This design was run with a modified .lib file in place of the original IHP SG13G2 PDK's. Gate delays, capacitances and power were changed (see the excerpt below), so these are not the results of the original IHP SG13G2. The PDK's .lef, .gds and wire RC files are unchanged.

File: src/rtl/pcie_phy_pkg.sv
// Shared link-layer constants and state encoding for the PCIe-style PHY blocks.
package pcie_phy_pkg;

    localparam logic [7:0] COM_SYMBOL            = 8'hBC;
    localparam int         COM_TO_ACTIVE_DEFAULT = 4;

    typedef enum logic [1:0] {
        HUNT   = 2'd0,
        SYNC   = 2'd1,
        ACTIVE = 2'd2
    } align_state_t;

endpackage

File: src/rtl/serial_paralelo.sv
// Receive deserializer: finds byte alignment on the COM symbol, then rebuilds
// MSB-first bytes, flagging data bytes valid and COM idle fill invalid.
module serial_paralelo
    import pcie_phy_pkg::*;
#(
    parameter logic [7:0] COM           = COM_SYMBOL,
    parameter int         COM_TO_ACTIVE = COM_TO_ACTIVE_DEFAULT
) (
    input  logic       clk32_f,
    input  logic       reset,
    input  logic       data_in,
    output logic [7:0] data_out,
    output logic       valid_out,
    output logic       active
);

    localparam int BC_W = $clog2(COM_TO_ACTIVE + 1);

    align_state_t      state;
    logic [7:0]        sr;
    logic [2:0]        bit_cnt;
    logic [BC_W-1:0]   bc_cnt;
    logic [7:0]        w;
    logic [BC_W-1:0]   bc_next;
    logic              is_com;
    logic              boundary;

    // Window of the 8 most recent bits including the one being sampled now.
    assign w        = {sr[6:0], data_in};
    assign is_com   = (w == COM);
    assign boundary = (bit_cnt == 3'd7);
    assign bc_next  = bc_cnt + BC_W'(1);

    always_ff @(posedge clk32_f) begin
        if (reset) begin
            state     <= HUNT;
            sr        <= 8'h00;
            bit_cnt   <= 3'd0;
            bc_cnt    <= '0;
            data_out  <= 8'h00;
            valid_out <= 1'b0;
            active    <= 1'b0;
        end else begin
            sr <= w;
            case (state)
                HUNT: begin
                    if (is_com) begin
                        // This COM fixes the boundary; the next sample is bit 0.
                        bit_cnt <= 3'd0;
                        if (COM_TO_ACTIVE <= 1) begin
                            state  <= ACTIVE;
                            active <= 1'b1;
                            bc_cnt <= BC_W'(COM_TO_ACTIVE);
                        end else begin
                            state  <= SYNC;
                            bc_cnt <= BC_W'(1);
                        end
                    end
                end

                SYNC: begin
                    bit_cnt <= bit_cnt + 3'd1;
                    if (boundary) begin
                        if (is_com) begin
                            if (bc_cnt != BC_W'(COM_TO_ACTIVE)) begin
                                bc_cnt <= bc_next;
                            end
                            if (bc_next == BC_W'(COM_TO_ACTIVE)) begin
                                state  <= ACTIVE;
                                active <= 1'b1;
                            end
                        end else begin
                            state   <= HUNT;
                            bc_cnt  <= '0;
                            bit_cnt <= 3'd0;
                        end
                    end
                end

                ACTIVE: begin
                    bit_cnt <= bit_cnt + 3'd1;
                    // No loss-of-lock detection: only reset leaves ACTIVE.
                    if (boundary) begin
                        data_out  <= w;
                        valid_out <= !is_com;
                    end
                end

                default: begin
                    state   <= HUNT;
                    bc_cnt  <= '0;
                    bit_cnt <= 3'd0;
                    active  <= 1'b0;
                end
            endcase
        end
    end

endmodule

File: config.mk
export PLATFORM = ihp-sg13g2
export DESIGN_NAME = serial_paralelo
export DESIGN_NICKNAME = d
export VERILOG_FILES = /design/src/rtl/pcie_phy_pkg.sv /design/src/rtl/serial_paralelo.sv
export SDC_FILE = /design/constraint.sdc
export NUM_CORES = 1
export LEC_CHECK = 0
export ABC_AREA = 1
export BUFFER_PORTS_ARGS = -buffer_cell sg13g2_buf_2
export CAP_MARGIN = 5
export CORE_ASPECT_RATIO = 0.6
export CORE_MARGIN = 20
export CORE_UTILIZATION = 36
export CTS_CLUSTER_DIAMETER = 30
export DETAILED_ROUTE_END_ITERATION = 7
export LIB_FILES = /design/modified/sg13g2_stdcell_typ_1p20V_25C.lib
export MAX_ROUTING_LAYER = Metal4
export PLACE_DENSITY = 0.62
export SYNTH_ARGS = -nofsm -noshare
export SYNTH_HDL_FRONTEND = slang
export SYNTH_SLANG_ARGS = --single-unit
File: constraint.sdc
create_clock -name clk32_f -period 0.8 [get_ports clk32_f]
set_input_delay 0.16 -clock clk32_f [delete_from_list [all_inputs] [get_ports clk32_f]]
set_output_delay 0.16 -clock clk32_f [all_outputs]
set_load 0.03 [all_outputs]
File: ihp-sg13g2_excerpts/config.mk
# Excerpt of ihp-sg13g2/config.mk
# A value set with ?= is a default, which the design's own settings replace.
export DONT_USE_CELLS += \
sg13g2_lgcp_1 \
sg13g2_sighold \
sg13g2_slgcp_1 \
sg13g2_dfrbp_2
export IO_PLACER_V ?= Metal2
export IO_PLACER_H ?= Metal3
export MIN_ROUTING_LAYER    ?= Metal2
export MAX_ROUTING_LAYER    ?= Metal5
File: ihp-sg13g2_excerpts/tech.lef
# Excerpt of ihp-sg13g2/lef/sg13g2_tech.lef
LAYER Metal1
  TYPE ROUTING ;
  DIRECTION HORIZONTAL ;
  PITCH 0.42 ;
  WIDTH 0.16 ;
END Metal1
LAYER Metal2
  TYPE ROUTING ;
  DIRECTION VERTICAL ;
  PITCH 0.48 ;
  WIDTH 0.20 ;
END Metal2
LAYER Metal3
  TYPE ROUTING ;
  DIRECTION HORIZONTAL ;
  PITCH 0.42 ;
  WIDTH 0.20 ;
END Metal3
LAYER Metal4
  TYPE ROUTING ;
  DIRECTION VERTICAL ;
  PITCH 0.48 ;
  WIDTH 0.20 ;
END Metal4
LAYER Metal5
  TYPE ROUTING ;
  DIRECTION HORIZONTAL ;
  PITCH 0.42 ;
  WIDTH 0.20 ;
END Metal5
# Excerpt of ihp-sg13g2/lef/sg13g2_stdcell.lef
SITE CoreSite
  CLASS CORE ;
  SIZE 0.48 BY 3.78 ;
END CoreSite
File: ihp-sg13g2_excerpts/setRC.tcl
# Excerpt of ihp-sg13g2/setRC.tcl
# kohm/um and pF/um, for estimates until the routed wires are extracted.
set_layer_rc -layer Metal2 -resistance 2.53519E-03 -capacitance 1.69121E-04
set_layer_rc -layer Metal3 -resistance 1.54329E-03 -capacitance 1.82832E-04
set_layer_rc -layer Metal4 -resistance 6.31424E-04 -capacitance 1.66454E-04
set_layer_rc -layer Metal5 -resistance 6.84051E-04 -capacitance 8.57431E-05
set_wire_rc -signal -resistance 2.07259E-03 -capacitance 1.73072E-04
set_wire_rc -clock -resistance 2.48603E-03 -capacitance 1.44812E-04
File: ihp-sg13g2_excerpts/modified/cells.lib
/* Modified .lib (not the original IHP SG13G2 values) */
/* An excerpt, not the whole library; the values are the modified ones that the flow read. Cells:
   for some kinds of gate, the type with the most total area after synthesis of the first run. Some
   cells of the worst setup path after synthesis of the first run are included. Some of that path's
   arcs have their delay table, with only the index points near the path's slews and loads. Further
   tables are examples, with their first few index points only. Other cells, attributes and tables
   are omitted. */
/* /design/modified/sg13g2_stdcell_typ_1p20V_25C.lib (modified) */
library (sg13g2_stdcell_typ_1p20V_25C) {
  delay_model : table_lookup;
  capacitive_load_unit (1,pf);
  leakage_power_unit : "1pW";
  time_unit : "1ns";
  voltage_unit : "1V";
  input_threshold_pct_fall : 50;
  input_threshold_pct_rise : 50;
  nom_voltage : 1.2;
  output_threshold_pct_fall : 50;
  output_threshold_pct_rise : 50;
  slew_lower_threshold_pct_fall : 20;
  slew_lower_threshold_pct_rise : 20;
  slew_upper_threshold_pct_fall : 80;
  slew_upper_threshold_pct_rise : 80;
  power_lut_template (POWER_7x7ds1) {
    variable_1 : input_transition_time;
    variable_2 : total_output_net_capacitance;
  }
  lu_table_template (TIMING_DELAY_7x7ds1) {
    variable_1 : input_net_transition;
    variable_2 : total_output_net_capacitance;
  }
  power_lut_template (passive_POWER_7x1ds1) {
    variable_1 : input_transition_time;
  }
  cell (sg13g2_a21oi_1) {
    area : 9.072;
    cell_leakage_power : 144.241;
    pin (Y) {
      direction : "output";
      function : "!((A1*A2)+B1)";
      timing () {
        related_pin : "A1";
        timing_sense : negative_unate;
        timing_type : combinational;
        cell_rise (TIMING_DELAY_7x7ds1) {
          index_1 ("0.0186, 0.0966");
          index_2 ("0.001, 0.0234");
          values ( \
            "0.0422192, 0.160833", \
            "0.065383, 0.190046" \
          );
        }
      }
    }
    pin (A1) {
      direction : "input";
      capacitance : 0.00313448;
    }
    pin (A2) {
      direction : "input";
      capacitance : 0.00317147;
    }
    pin (B1) {
      direction : "input";
      capacitance : 0.00299342;
    }
  }
  cell (sg13g2_buf_1) {
    area : 7.2576;
    cell_leakage_power : 198.571;
    pin (X) {
      direction : "output";
      function : "A";
      timing () {
        related_pin : "A";
        timing_sense : positive_unate;
        timing_type : combinational;
        cell_rise (TIMING_DELAY_7x7ds1) {
          index_1 ("0.0186, 0.0966");
          index_2 ("0.001, 0.0234, 0.039");
          values ( \
            "0.0417488, 0.0968646, 0.133468", \
            "0.0696984, 0.125352, 0.162015" \
          );
        }
      }
    }
    pin (A) {
      direction : "input";
      capacitance : 0.0024671;
    }
  }
  cell (sg13g2_dfrbpq_1) {
    area : 48.9888;
    cell_leakage_power : 571.778;
    pin (Q) {
      direction : "output";
      function : "IQ";
      timing () {
        related_pin : "CLK";
        timing_sense : non_unate;
        timing_type : rising_edge;
        cell_rise (TIMING_DELAY_7x7ds1) {
          index_1 ("0.0186, 0.0966");
          index_2 ("0.001, 0.0234");
          values ( \
            "0.168817, 0.23928", \
            "0.209394, 0.280478" \
          );
        }
      }
    }
    pin (CLK) {
      direction : "input";
      capacitance : 0.00282507;
      internal_power () {
        rise_power (passive_POWER_7x1ds1) {
          index_1 ("0.0186, 0.0966");
          values ( \
            "0.00938978, 0.00906142" \
          );
        }
      }
    }
    pin (D) {
      direction : "input";
      capacitance : 0.00144801;
    }
    pin (RESET_B) {
      direction : "input";
      capacitance : 0.00518839;
    }
    ff (IQ,IQN) {
      clear : "RESET_B'";
      clocked_on : "CLK";
      next_state : "D";
    }
  }
  cell (sg13g2_inv_1) {
    area : 5.4432;
    pin (Y) {
      direction : "output";
      function : "!(A)";
      timing () {
        related_pin : "A";
        timing_sense : negative_unate;
        timing_type : combinational;
        cell_fall (TIMING_DELAY_7x7ds1) {
          index_1 ("0.0186, 0.0966, 0.174");
          index_2 ("0.001, 0.0234, 0.039");
          values ( \
            "0.0202815, 0.0735912, 0.10874", \
            "0.0404779, 0.120207, 0.158592", \
            "0.0514149, 0.154933, 0.200095" \
          );
        }
      }
    }
    pin (A) {
      direction : "input";
      capacitance : 0.00246601;
    }
  }
  cell (sg13g2_inv_4) {
    area : 10.8864;
    cell_leakage_power : 304.787;
    pin (Y) {
      direction : "output";
      function : "!(A)";
    }
    pin (A) {
      direction : "input";
      capacitance : 0.00965015;
    }
  }
  cell (sg13g2_nand2_1) {
    area : 7.2576;
    cell_leakage_power : 87.7452;
    pin (Y) {
      direction : "output";
      function : "!(A*B)";
      internal_power () {
        related_pin : "B";
        rise_power (POWER_7x7ds1) {
          index_1 ("0.0186, 0.0966");
          index_2 ("0.001, 0.0234");
          values ( \
            "0.00128516, 0.00138236", \
            "0.00118465, 0.00129268" \
          );
        }
      }
    }
    pin (A) {
      direction : "input";
      capacitance : 0.0032611;
    }
    pin (B) {
      direction : "input";
      capacitance : 0.00336528;
    }
  }
  cell (sg13g2_nand2_2) {
    area : 10.8864;
    pin (Y) {
      direction : "output";
      function : "!(A*B)";
      timing () {
        related_pin : "A";
        timing_sense : negative_unate;
        timing_type : combinational;
        cell_fall (TIMING_DELAY_7x7ds1) {
          index_1 ("0.0186, 0.0966, 0.174");
          index_2 ("0.001, 0.0468");
          values ( \
            "0.0283142, 0.131057", \
            "0.0496375, 0.173283", \
            "0.0616686, 0.20996" \
          );
        }
      }
    }
    pin (A) {
      direction : "input";
      capacitance : 0.00631853;
    }
    pin (B) {
      direction : "input";
      capacitance : 0.00645584;
    }
  }
  cell (sg13g2_nor2_1) {
    area : 7.2576;
    cell_leakage_power : 125.214;
    pin (Y) {
      direction : "output";
      function : "!(A+B)";
      internal_power () {
        related_pin : "B";
        rise_power (POWER_7x7ds1) {
          index_1 ("0.0186, 0.0966, 0.174");
          index_2 ("0.001, 0.0234, 0.039");
          values ( \
            "0.00249055, 0.00295639, 0.00295918", \
            "0.00239755, 0.00267397, 0.00271358", \
            "0.00256935, 0.00264931, 0.00267054" \
          );
        }
      }
    }
    pin (A) {
      direction : "input";
      capacitance : 0.0026758;
    }
    pin (B) {
      direction : "input";
      capacitance : 0.00256877;
    }
  }
  cell (sg13g2_nor2b_1) {
    area : 9.072;
    pin (Y) {
      direction : "output";
      function : "!(A+!B_N)";
      timing () {
        related_pin : "A";
        timing_sense : negative_unate;
        timing_type : combinational;
        cell_rise (TIMING_DELAY_7x7ds1) {
          index_1 ("0.0186, 0.0966");
          index_2 ("0.001, 0.0234");
          values ( \
            "0.0243722, 0.115981", \
            "0.0401953, 0.140318" \
          );
        }
      }
    }
    pin (A) {
      direction : "input";
      capacitance : 0.00257266;
    }
    pin (B_N) {
      direction : "input";
      capacitance : 0.00199402;
    }
  }
  cell (sg13g2_tiehi) {
    area : 7.2576;
    cell_leakage_power : 69.6793;
    pin (L_HI) {
      direction : "output";
      function : "1";
    }
  }
}
# results with the modified .lib
**The excerpt's cells in the synthesized netlist of the first run**

Instances and area:

| cell | number | total area (µm²) |
|---|---|---|
| dfrbpq_1 | 25 | 1224.7 |
| nor2_1 | 36 | 261.3 |
| nor2b_1 | 12 | 108.9 |
| nand2_1 | 11 | 79.8 |
| inv_4 | 5 | 54.4 |
| inv_1 | 9 | 49.0 |
| a21oi_1 | 5 | 45.4 |
| nand2_2 | 4 | 43.5 |
| buf_1 | 2 | 14.5 |
| tiehi | 1 | 7.3 |
| other types (9) | 41 | 420.9 |
| total | 151 | 2309.7 |

**Worst setup path after synthesis of the first run, arc by arc**

No wires, ideal clock.

- Kind: register to register
- Launch clock arrival: 0.0000 ns

Arcs:

| cell | arc | edges | input slew (ns) | load (pF) | arc delay (ns) | arrival at the output (ns) |
|---|---|---|---|---|---|---|
| dfrbpq_1 | CLK to Q | rise to rise | 0.0000 | 0.0174 | 0.2107 | 0.2107 |
| nand2_2 | A to Y | rise to fall | 0.0866 | 0.0056 | 0.0591 | 0.2698 |
| nor2b_1 | A to Y | fall to rise | 0.0426 | 0.0052 | 0.0467 | 0.3165 |
| nor2b_1 | A to Y | rise to fall | 0.0450 | 0.0052 | 0.0278 | 0.3443 |
| nor2b_1 | A to Y | fall to rise | 0.0210 | 0.0025 | 0.0311 | 0.3753 |
| inv_1 | A to Y | rise to fall | 0.0279 | 0.0052 | 0.0332 | 0.4085 |
| nor2_2 | A to Y | fall to rise | 0.0246 | 0.0160 | 0.0594 | 0.4679 |
| inv_4 | A to Y | rise to fall | 0.0575 | 0.0148 | 0.0353 | 0.5032 |
| nor2_2 | B to Y | fall to rise | 0.0245 | 0.0053 | 0.0316 | 0.5349 |
| nor2b_1 | A to Y | rise to fall | 0.0281 | 0.0051 | 0.0238 | 0.5586 |
| nor3_2 | B to Y | fall to rise | 0.0207 | 0.0014 | 0.0464 | 0.6051 |

- Arrival: 0.6051 ns
- Required time: 0.6700 ns
- Path slack: 0.0649 ns

# results with the modified .lib
==> reports/metrics.yaml, run 1 <==
synth_comb_area_leader: "simple AND/OR/NAND/NOR gates"
grt_max_degree: 9
r2r_cells: 9
drt-metal2-wl_um: 1840
synthXorXnorAreaFrac: 0
total_power_uw: 2010
cts_hold_buf: 0
maxCapViolCount: 0
syn_avg_cell_area_sq_um: 15.3
placed_area_sq_mm: 0.00267
yosys_warnings: 1
ios: 13
rows: 15
place_congestion: 0.567
ys_types: 19
synth_top_cells_by_area: "dfrbpq_1 53%, nor2_1 11%, nor3_1 7.5%, nor2b_1 4.7%, nor2_2 4.2%"
cts_root_buf: "buf_4"
drc_errors: 0
taps: 0
period_share: 1.01
die_area_sq_mm: 0.0146
stdcell_area_sq_mm: 0.00284
cts_sinks: 25
htree_levels: 2
path_max_fanout: 4
cts_made_buffers: 5
die_w_um: 143
clkLatencyLatePin_ns: 0.16
grt_pass1_vias: 1140
placed_cells: 197
yosysTopAreaCellShare: 0.530
area_growth_pct: 23.1
core_sq_mm: 0.00585
drive_gt1_frac: 0.297
wl_um: 3730
finClkSkew_ns: 0.00417
cp_data_required_time_ns: 0.84
period_minus_slack_ns: 0.805
vias_per_cell: 4.87
synth-compound-area-share: 0.0243
place_ws_ns: -0.00640
die_h_um: 102
grt-ovfl-total: 0
antenna_found_initial: 0
yosysMostFrequentCell: "nor2_1"
status: "complete, but fails checks"
final_nets: 211
whs_ns: 0.147
drv_fanout: 0
wl_metal4_um: 35
grt_util_all_layers: 0.0538
yosys.area_share.simple: 0.382
ys_seq_area_frac: 0.530
dr.max_layer_used: "Metal4"
synthCells: 151
postRouteAntennaNets: 0
synth_ff_type: "dfrbpq_1"
ys_ff_latch: 25
setup_slack_ns: -0.00523
drv_slew: 0
dp_hpwl_um: 2980
stdcell_count: 209
synth.mux.area_fraction: 0
grt_pass1_wl_um: 6420
route.metal3.wl_um: 1860
max-slew-margin-rel: 0.930
portBuffers: 12
clock_path_buffers: 2
num-fill-cells: 375
start_util: 0.395
diodes: 0
critPathKind: "register to register"
syn_area_sq_mm: 0.00231
rsz0062_at_grt: "true"
p_leak_uw: 0.237
failed_checks: "negative setup slack"
finalHoldViolations: 0
peakVddDrop_uv: 5470
yosysTopAreaCell: "dfrbpq_1"
vias: 1018
hold_depth: 2
drtPass1Iterations: 5
setup_viol: 2
start_kind: "register"
drt_iter0_markers: 30
timing.fmax_ghz: 1.24
p_per_area_mw_per_mm2: 707
tritoncts: "built"
worst_pin_slew_ns: 0.175
endpoint_kind: "register"
hold_class: "input port to register"
wl_per_cell_um: 17.9
synth_common_cells: "36 x nor2_1, 25 x dfrbpq_1, 19 x nor3_1"
arrival_ns: 0.85
path_clk_slew_ns: 0.04
==> sequential cells by signal, indices dropped and copies added, names as in the netlist <==
name       cells
data_out       8
valid_out      1
state          2
bc_cnt         3
sr             7
bit_cnt        3
active         1
==> path summary, 6_finish.rpt <==
check | from | end | slack, ns
setup / recovery | sr[2]$_SDFF_PP0_ | bc_cnt[1]$_SDFFE_PP0P_ | -0.005
hold / removal | reset | active$_SDFFE_PP0P_ | 0.15
setup reg to reg | sr[2]$_SDFF_PP0_ | bc_cnt[1]$_SDFFE_PP0P_ | -0.005
hold reg to reg | sr[2]$_SDFF_PP0_ | sr[3]$_SDFF_PP0_ | 0.28
==> area by class of cell <==
class	instances	area (sq um)	share of cell area
Sequential cell	25	1240	0.435
Multi-Input combinational cell	106	963	0.339
Timing Repair Buffer	28	232	0.0817
Tie cell	25	181	0.0638
Inverter	17	131	0.0459
Clock buffer	8	99.8	0.0351
==> logic make-up after synthesis <==
group | after synthesis
flops | 25
buf+inv | 19
compound gates | 6
other cells | 1
simple gates | 100
==> layout by cell type, fill, tap and decap left out <==
| master | synthesis | routed |
|---|---|---|
| a21oi_1 | 5 | 5 |
| a22oi_1 | 1 | 1 |
| buf_1 | 2 | 12 |
| buf_2 | 0 | 19 |
| buf_4 | 0 | 5 |
| dfrbpq_1 | 25 | 19 |
| dfrbpq_2 | 0 | 6 |
| inv_1 | 9 | 8 |
| inv_2 | 3 | 3 |
| inv_4 | 5 | 6 |
| nand2_1 | 11 | 11 |
| nand2_2 | 4 | 4 |
| nand2b_1 | 1 | 1 |
| nand3_1 | 1 | 1 |
| nor2_1 | 36 | 36 |
| nor2_2 | 9 | 9 |
| nor2b_1 | 12 | 8 |
| nor2b_2 | 1 | 5 |
| nor3_1 | 19 | 19 |
| nor3_2 | 4 | 4 |
| nor4_1 | 2 | 1 |
| nor4_2 | 0 | 1 |
| tiehi | 1 | 25 |
==> worst max-delay path, cell delays in order, from the launching register on <==
cell and delay, ns:
dfrbpq_2 0.21, inv_4 0.03, nor2_2 0.06, inv_1 0.04, nor2b_2 0.04, nand2_2 0.10
nor3_2 0.10, nor2_2 0.04, nor2_1 0.05, nor3_2 0.02
==> timing repair <==
item,in CTS,in global routing
setup endpoints to repair,4,16
pin swaps,1,5
setup buffers,0,4
resized for setup,5,11
==> layer usage <==
layer / vias to the layer above / global-route usage
Metal1: 587 / -
Metal5: - / -
Metal3: 8 / 0.0732
Metal2: 423 / 0.0833
Metal4: 0 / 0
==> where the power goes <==
part / switching, uW / total, uW / internal [uW]
Combinational: 33.2 / 45.6 / 12.4
Sequential: 4.16 / 1450 / 1440
Clock: 280 / 516 / 236
==> metrics by stage <==
stage | utilization | setup TNS (ns)
floorplan | - | 0
global placement | 0.456 | -0.00485
detailed placement | 0.456 | -0.00640
CTS | 0.474 | -0.00276
global route | 0.486 | -0.739
finish | 0.486 | -0.00879
Note: power is estimated with default switching activity, not from simulation.
==> run 2, diff against run 1 <==
Settings changed: RECOVER_POWER set to 50, TNS_END_PERCENT set to 5.
# results with the modified .lib
==> reports/metrics.yaml, run 2 (synthesized netlist as in run 1, its figures left out) <==
arrival_ns: 0.84  # about the same
drtPass1Iterations: 4  # -1
setup_slack_ns: -0.000114  # +0.00512 ns
drt-metal2-wl_um: 1800  # -2.2%
tritoncts: "built"
finalHoldViolations: 0  # unchanged
dp_hpwl_um: 2980  # unchanged
grt_pass1_vias: 1140  # unchanged
path_max_fanout: 5  # +1
total_power_uw: 2010  # about the same
cts_root_buf: "buf_4"
critPathKind: "register to register"
grt_pass1_wl_um: 6420  # unchanged
crit_buf_inv: 2  # unchanged
crit_path_frequent_cell: "nor2_2"
path_clk_slew_ns: 0.04  # about the same
peakVddDrop_uv: 5300  # -3.0%
final_util: 0.477  # -0.00899
route.metal3.wl_um: 1840  # -1.1%
drc_errors: 0  # unchanged
drt_iter0_markers: 39  # +30%
status: "complete, but fails checks"
htree_levels: 2  # unchanged
clock_path_buffers: 2  # unchanged
finClkSkew_ns: 0.00433  # +0.000154 ns
wl_per_cell_um: 17.9  # about the same
vias: 997  # -2.1%
period_share: 1.00  # -0.00640
setup_viol: 1  # -1
start_util: 0.395  # unchanged
cts_sinks: 25  # unchanged
p_leak_uw: 0.240  # +1.3%
grt-ovfl-total: 0  # unchanged
ios: 13  # unchanged
maxCapViolCount: 0  # unchanged
hold_class: "input port to register"
max-slew-margin-rel: 0.940  # +0.00980
num-fill-cells: 375  # unchanged
crit_family: "simple AND/OR/NAND/NOR gates"
worst_pin_slew_ns: 0.150  # -0.0246 ns
placed_area_sq_mm: 0.00267  # unchanged
period_minus_slack_ns: 0.800  # -0.00512 ns
die_area_sq_mm: 0.0146  # unchanged
taps: 0  # unchanged
portBuffers: 12  # unchanged
vias_per_cell: 4.84  # -0.64%
p_per_area_mw_per_mm2: 720  # +1.9%
diodes: 0  # unchanged
mostFrequentLayoutCells: "36 x nor2_1, 25 x tiehi, 20 x dfrbpq_1"
drv_slew: 0  # unchanged
combPwrFrac: 0.023  # about the same
regMostFlops: "data_out"
area_growth_pct: 20.8
postRouteAntennaNets: 0  # unchanged
fin_setup_tns_ns: -0.000114  # +0.00868 ns
cp_data_required_time_ns: 0.84  # about the same
grt_max_degree: 9  # unchanged
rsz0062_at_grt: "true"
place_congestion: 0.567  # unchanged
cpPeakStageDelay_ns: 0.23  # +0.02 ns
core_sq_mm: 0.00585  # unchanged
grtUsagemetal2: 0.0833  # unchanged
drv_fanout: 0  # unchanged
drive_gt1_frac: 0.262  # -0.0345
p_switching_uw: 318  # +0.19%
cts_made_buffers: 5  # unchanged
reg_top3: "data_out (8), sr (7)"
metal3_usage: 0.0732  # unchanged
endpoint_kind: "register"
cp_slowest_cell: "dfrbpq_1"
wl_metal4_um: 43  # +23%
stdcell_area_sq_mm: 0.00279  # -1.9%
start_kind: "register"
final_nets: 208  # -1.4%
swShare: 0.158  # +0.000293
timing.fmax_ghz: 1.25  # +0.64%
use_metal4: 0  # unchanged
die_h_um: 102  # unchanged
largest_reg_flops: 8  # unchanged
path_cells: "nand2_1 > nor2b_1 > inv_1 > nor2_2 > inv_4 > nor2_2 > nor2b_2 > nor3_2"
die_w_um: 143  # unchanged
clkLatencyLatePin_ns: 0.16  # about the same
grt_util_all_layers: 0.0538  # unchanged
grt_busiest_layer: "Metal2"
p_int_uw: 1690  # about the same
failed_checks: "negative setup slack"
power_frac_seq: 0.720  # about the same
final_common_cell: "nor2_1"
whs_ns: 0.148  # +0.00108 ns
rows: 15  # unchanged
wl_um: 3680  # -1.4%
antenna_found_initial: 0  # unchanged
p_clk_frac: 0.257  # about the same
-- run 2: metrics by stage --
stage / setup slack, ns / instances
2_1_floorplan: 0.0649 / 175
3_3_place_gp: -0.00485 / 197
3_5_place_dp: -0.00640 / 197
4_1_cts: -0.00276 / 205
5_1_grt: -0.0781 / 206
6_report: -0.000114 / 206
-- run 2: worst paths after layout --
check,startpoint,endpoint,slack (ns),depth (start not counted)
worst max-delay path,state[1]$_SDFFE_PP0P_,bc_cnt[0]$_SDFFE_PP0P_,-0.0001,8
worst min-delay path,reset,active$_SDFFE_PP0P_,0.15,2
worst max register to register,state[1]$_SDFFE_PP0P_,bc_cnt[0]$_SDFFE_PP0P_,-0.0001,8
worst min register to register,sr[2]$_SDFF_PP0_,sr[3]$_SDFF_PP0_,0.28,2
-- run 2: metal layers --
layer   part of all wire  up-vias
Metal3              0.50       10
Metal2              0.49      407
Metal4             0.012        0
Metal5                 0        -
Metal1                 -      580
-- run 2: area by class of cell --
type / instances / area (sq um) / share of cell area
clock buffer: 8 / 99.8 / 0.0358
multi-input combinational: 106 / 945 / 0.339
timing repair buffer: 25 / 205 / 0.0735
sequential: 25 / 1230 / 0.442
inverter: 17 / 125 / 0.0449
tie: 25 / 181 / 0.0650
-- run 2: repair_timing --
action	in CTS	in global routing
resized for setup	5	4
endpoints found under the hold margin	0	0
pin swaps	1	2
setup endpoints to repair	4	16
hold buffers	0	0
gates cloned	0	0
setup buffers	0	1
-- run 2: power by group through the flow --
| stage | sequential (uW) | clock, uW | combinational, uW |
|---|---|---|---|
| floorplan | 1460 | 0 | 28.4 |
| global placement | 1460 | 0 | 42.7 |
| detailed placement | 1460 | 0 | 43.6 |
| CTS | 1450 | 542 | 43.8 |
| global route | 1450 | 591 | 52.9 |
| finish | 1450 | 517 | 45.4 |
-- run 2: worst reg2reg max path, delay by kind of cell, from the launching register on --
| family | cells | stage delay, ns |
|---|---|---|
| buf+inv | 2 | 0.09 |
| simple gates | 6 | 0.35 |
| flops | 1 | 0.23 |
==> run 3, diff against run 2 <==
--- a/config.mk
+++ b/config.mk
@@ -21,3 +21,2 @@
 export SYNTH_HDL_FRONTEND = slang
 export SYNTH_SLANG_ARGS = --single-unit
-export TNS_END_PERCENT = 5
==> constraint.sdc (replaced) <==
create_clock -name clk32_f -period 0.8 [get_ports clk32_f]
set_input_delay 0.08 -clock clk32_f [delete_from_list [all_inputs] [get_ports clk32_f]]
set_output_delay 0.08 -clock clk32_f [all_outputs]
set_load 0.05 [all_outputs]
# results with the modified .lib
==> reports/metrics.yaml, run 3 (synthesized netlist as in run 1, its figures left out) <==
wl_per_cell_um: 19.1  # +6.7%
total_power_uw: 2020  # +0.43%
grt_pass1_vias: 1089  # -4.5%
clkLatencyLatePin_ns: 0.16  # about the same
drc_errors: 0  # unchanged
largest_reg_flops: 8  # unchanged
placed_cells: 196  # -0.51%
mostFrequentLayoutCells: "35 x nor2_1, 25 x tiehi, 18 x nor3_1"
maxCapViolCount: 0  # unchanged
period_share: 1.03  # +0.0322
period_minus_slack_ns: 0.826  # +0.0257 ns
start_kind: "register"
wl_um: 3970  # +7.8%
rsz0062_at_grt: "true"
start_util: 0.395  # unchanged
p_leak_uw: 0.241  # +0.35%
grt_max_degree: 9  # unchanged
drv_fanout: 0  # unchanged
ios: 13  # unchanged
cts_sinks: 25  # unchanged
finalHoldViolations: 0  # unchanged
dp_hpwl_um: 3090  # +3.7%
r2r-end: "bc_cnt[0]$_SDFFE_PP0P_"
worst_pin_slew_ns: 0.184  # +0.0335 ns
rows: 15  # unchanged
crit_end: "bc_cnt[0]$_SDFFE_PP0P_"
final_common_cell: "nor2_1"
hold_class: "input port to register"
cts_made_buffers: 5  # unchanged
max-slew-margin-rel: 0.927  # -0.0134
diodes: 0  # unchanged
core_sq_mm: 0.00585  # unchanged
finClkSkew_ns: 0.00404  # -0.000288 ns
postRouteAntennaNets: 0  # unchanged
place_ws_ns: -0.0124  # -0.00600 ns
portBuffers: 12  # unchanged
path_max_fanout: 5  # unchanged
peakVddDrop_uv: 6990  # +32%
vias_per_cell: 4.97  # +2.6%
fin_setup_tns_ns: -0.0594  # -0.0593 ns
cts_root_buf: "buf_4"
place_congestion: 0.567  # about the same
regMostFlops: "data_out"
whs_ns: 0.0553  # -0.0932 ns
grt_pass1_wl_um: 6360  # -1.0%
arrival_ns: 0.86  # +0.02 ns
drv_slew: 0  # unchanged
r2r_cells: 10  # +2
reg_top3: "data_out (8), sr (7)"
grt_util_all_layers: 0.0542  # +0.000380
die_h_um: 102  # unchanged
rr_startpoint: "sr[1]$_SDFF_PP0_"
final_nets: 210  # +0.96%
grt-ovfl-total: 0  # unchanged
endpoint_kind: "register"
p_per_area_mw_per_mm2: 705  # -2.1%
vias: 1033  # +3.6%
path_clk_slew_ns: 0.04  # about the same
failed_checks: "negative setup slack"
cts_hold_buf: 0  # unchanged
rrSetupSlack_ns: -0.03  # -0.03 ns
setup_slack_ns: -0.0259  # -0.0257 ns
stdcell_count: 208  # +0.97%
drtPass1Iterations: 4  # unchanged
crit_start: "sr[1]$_SDFF_PP0_"
critPathKind: "register to register"
area_growth_pct: 24.0
htree_levels: 2  # unchanged
antenna_found_initial: 0  # unchanged
die_area_sq_mm: 0.0146  # unchanged
die_w_um: 143  # unchanged
timing.fmax_ghz: 1.21  # -3.1%
taps: 0  # unchanged
tritoncts: "built"
drive_gt1_frac: 0.322  # +0.0600
drt_iter0_markers: 43  # +10%
status: "complete, but fails checks"
setup_viol: 4  # +3
clock_path_buffers: 2  # unchanged
cp_data_required_time_ns: 0.84  # about the same
[run 3: cell types whose count changed in the layout (fill, tap and decap cells not counted), sizes merged]
| cell | previous run | this run |
|---|---|---|
| buf | 33 | 35 |
[run 3: repair_timing]
item	in CTS	in global routing
resized for setup	9	13
setup endpoints to repair	5	12
pin swaps	1	4
setup buffers	2	2
[run 3: layer usage]
metal	share of wire	vias up	track usage	routed length (um)
Metal4	0.024	0	0	94
Metal3	0.48	15	0.0700	1890
Metal2	0.50	434	0.0886	1980
Metal1	-	584	-	-
Metal5	0	-	-	0
[run 3: worst min path at each step]
stage | startpoint | endpoint | slack [ns] | depth (start not counted)
2_1_floorplan | reset | state[1]$_SDFFE_PP0P_ | 0.13 | 1
3_3_place_gp | reset | state[1]$_SDFFE_PP0P_ | 0.23 | 2
3_5_place_dp | reset | state[1]$_SDFFE_PP0P_ | 0.23 | 2
4_1_cts | reset | state[1]$_SDFFE_PP0P_ | 0.05 | 2
5_1_grt | reset | state[1]$_SDFFE_PP0P_ | 0.05 | 2
6_report | reset | state[1]$_SDFFE_PP0P_ | 0.06 | 2
[run 3: power by group]
group	internal [uW]	switching, uW
Sequential	1440	4.72
Clock	236	288
Combinational	11.5	32.4
[run 3: area by class of cell]
class	count	area, sq um
clock buffers	8	99.8
fillers	368	2990
inverters	17	127
multi-input cells	106	971
flip-flops and latches	25	1240
tie cells	25	181
repair buffers	27	243
[run 3: through the flow]
stage / utilization / cell area, sq um
floorplan: - / 2480
global placement: 0.456 / 2670
detailed placement: 0.456 / 2670
CTS: 0.478 / 2800
global route: 0.489 / 2860
finish: 0.489 / 2860
[run 3: worst max-delay path: stages (launching register included)]
cell,delay (ns)
dfrbpq_2,0.22
inv_2,0.04
nor2b_2,0.05
nand2_2,0.06
nor2_2,0.07
nor2_2,0.03
nor2_2,0.07
inv_4,0.05
nor2_2,0.04
nor2b_1,0.03
nor3_2,0.05
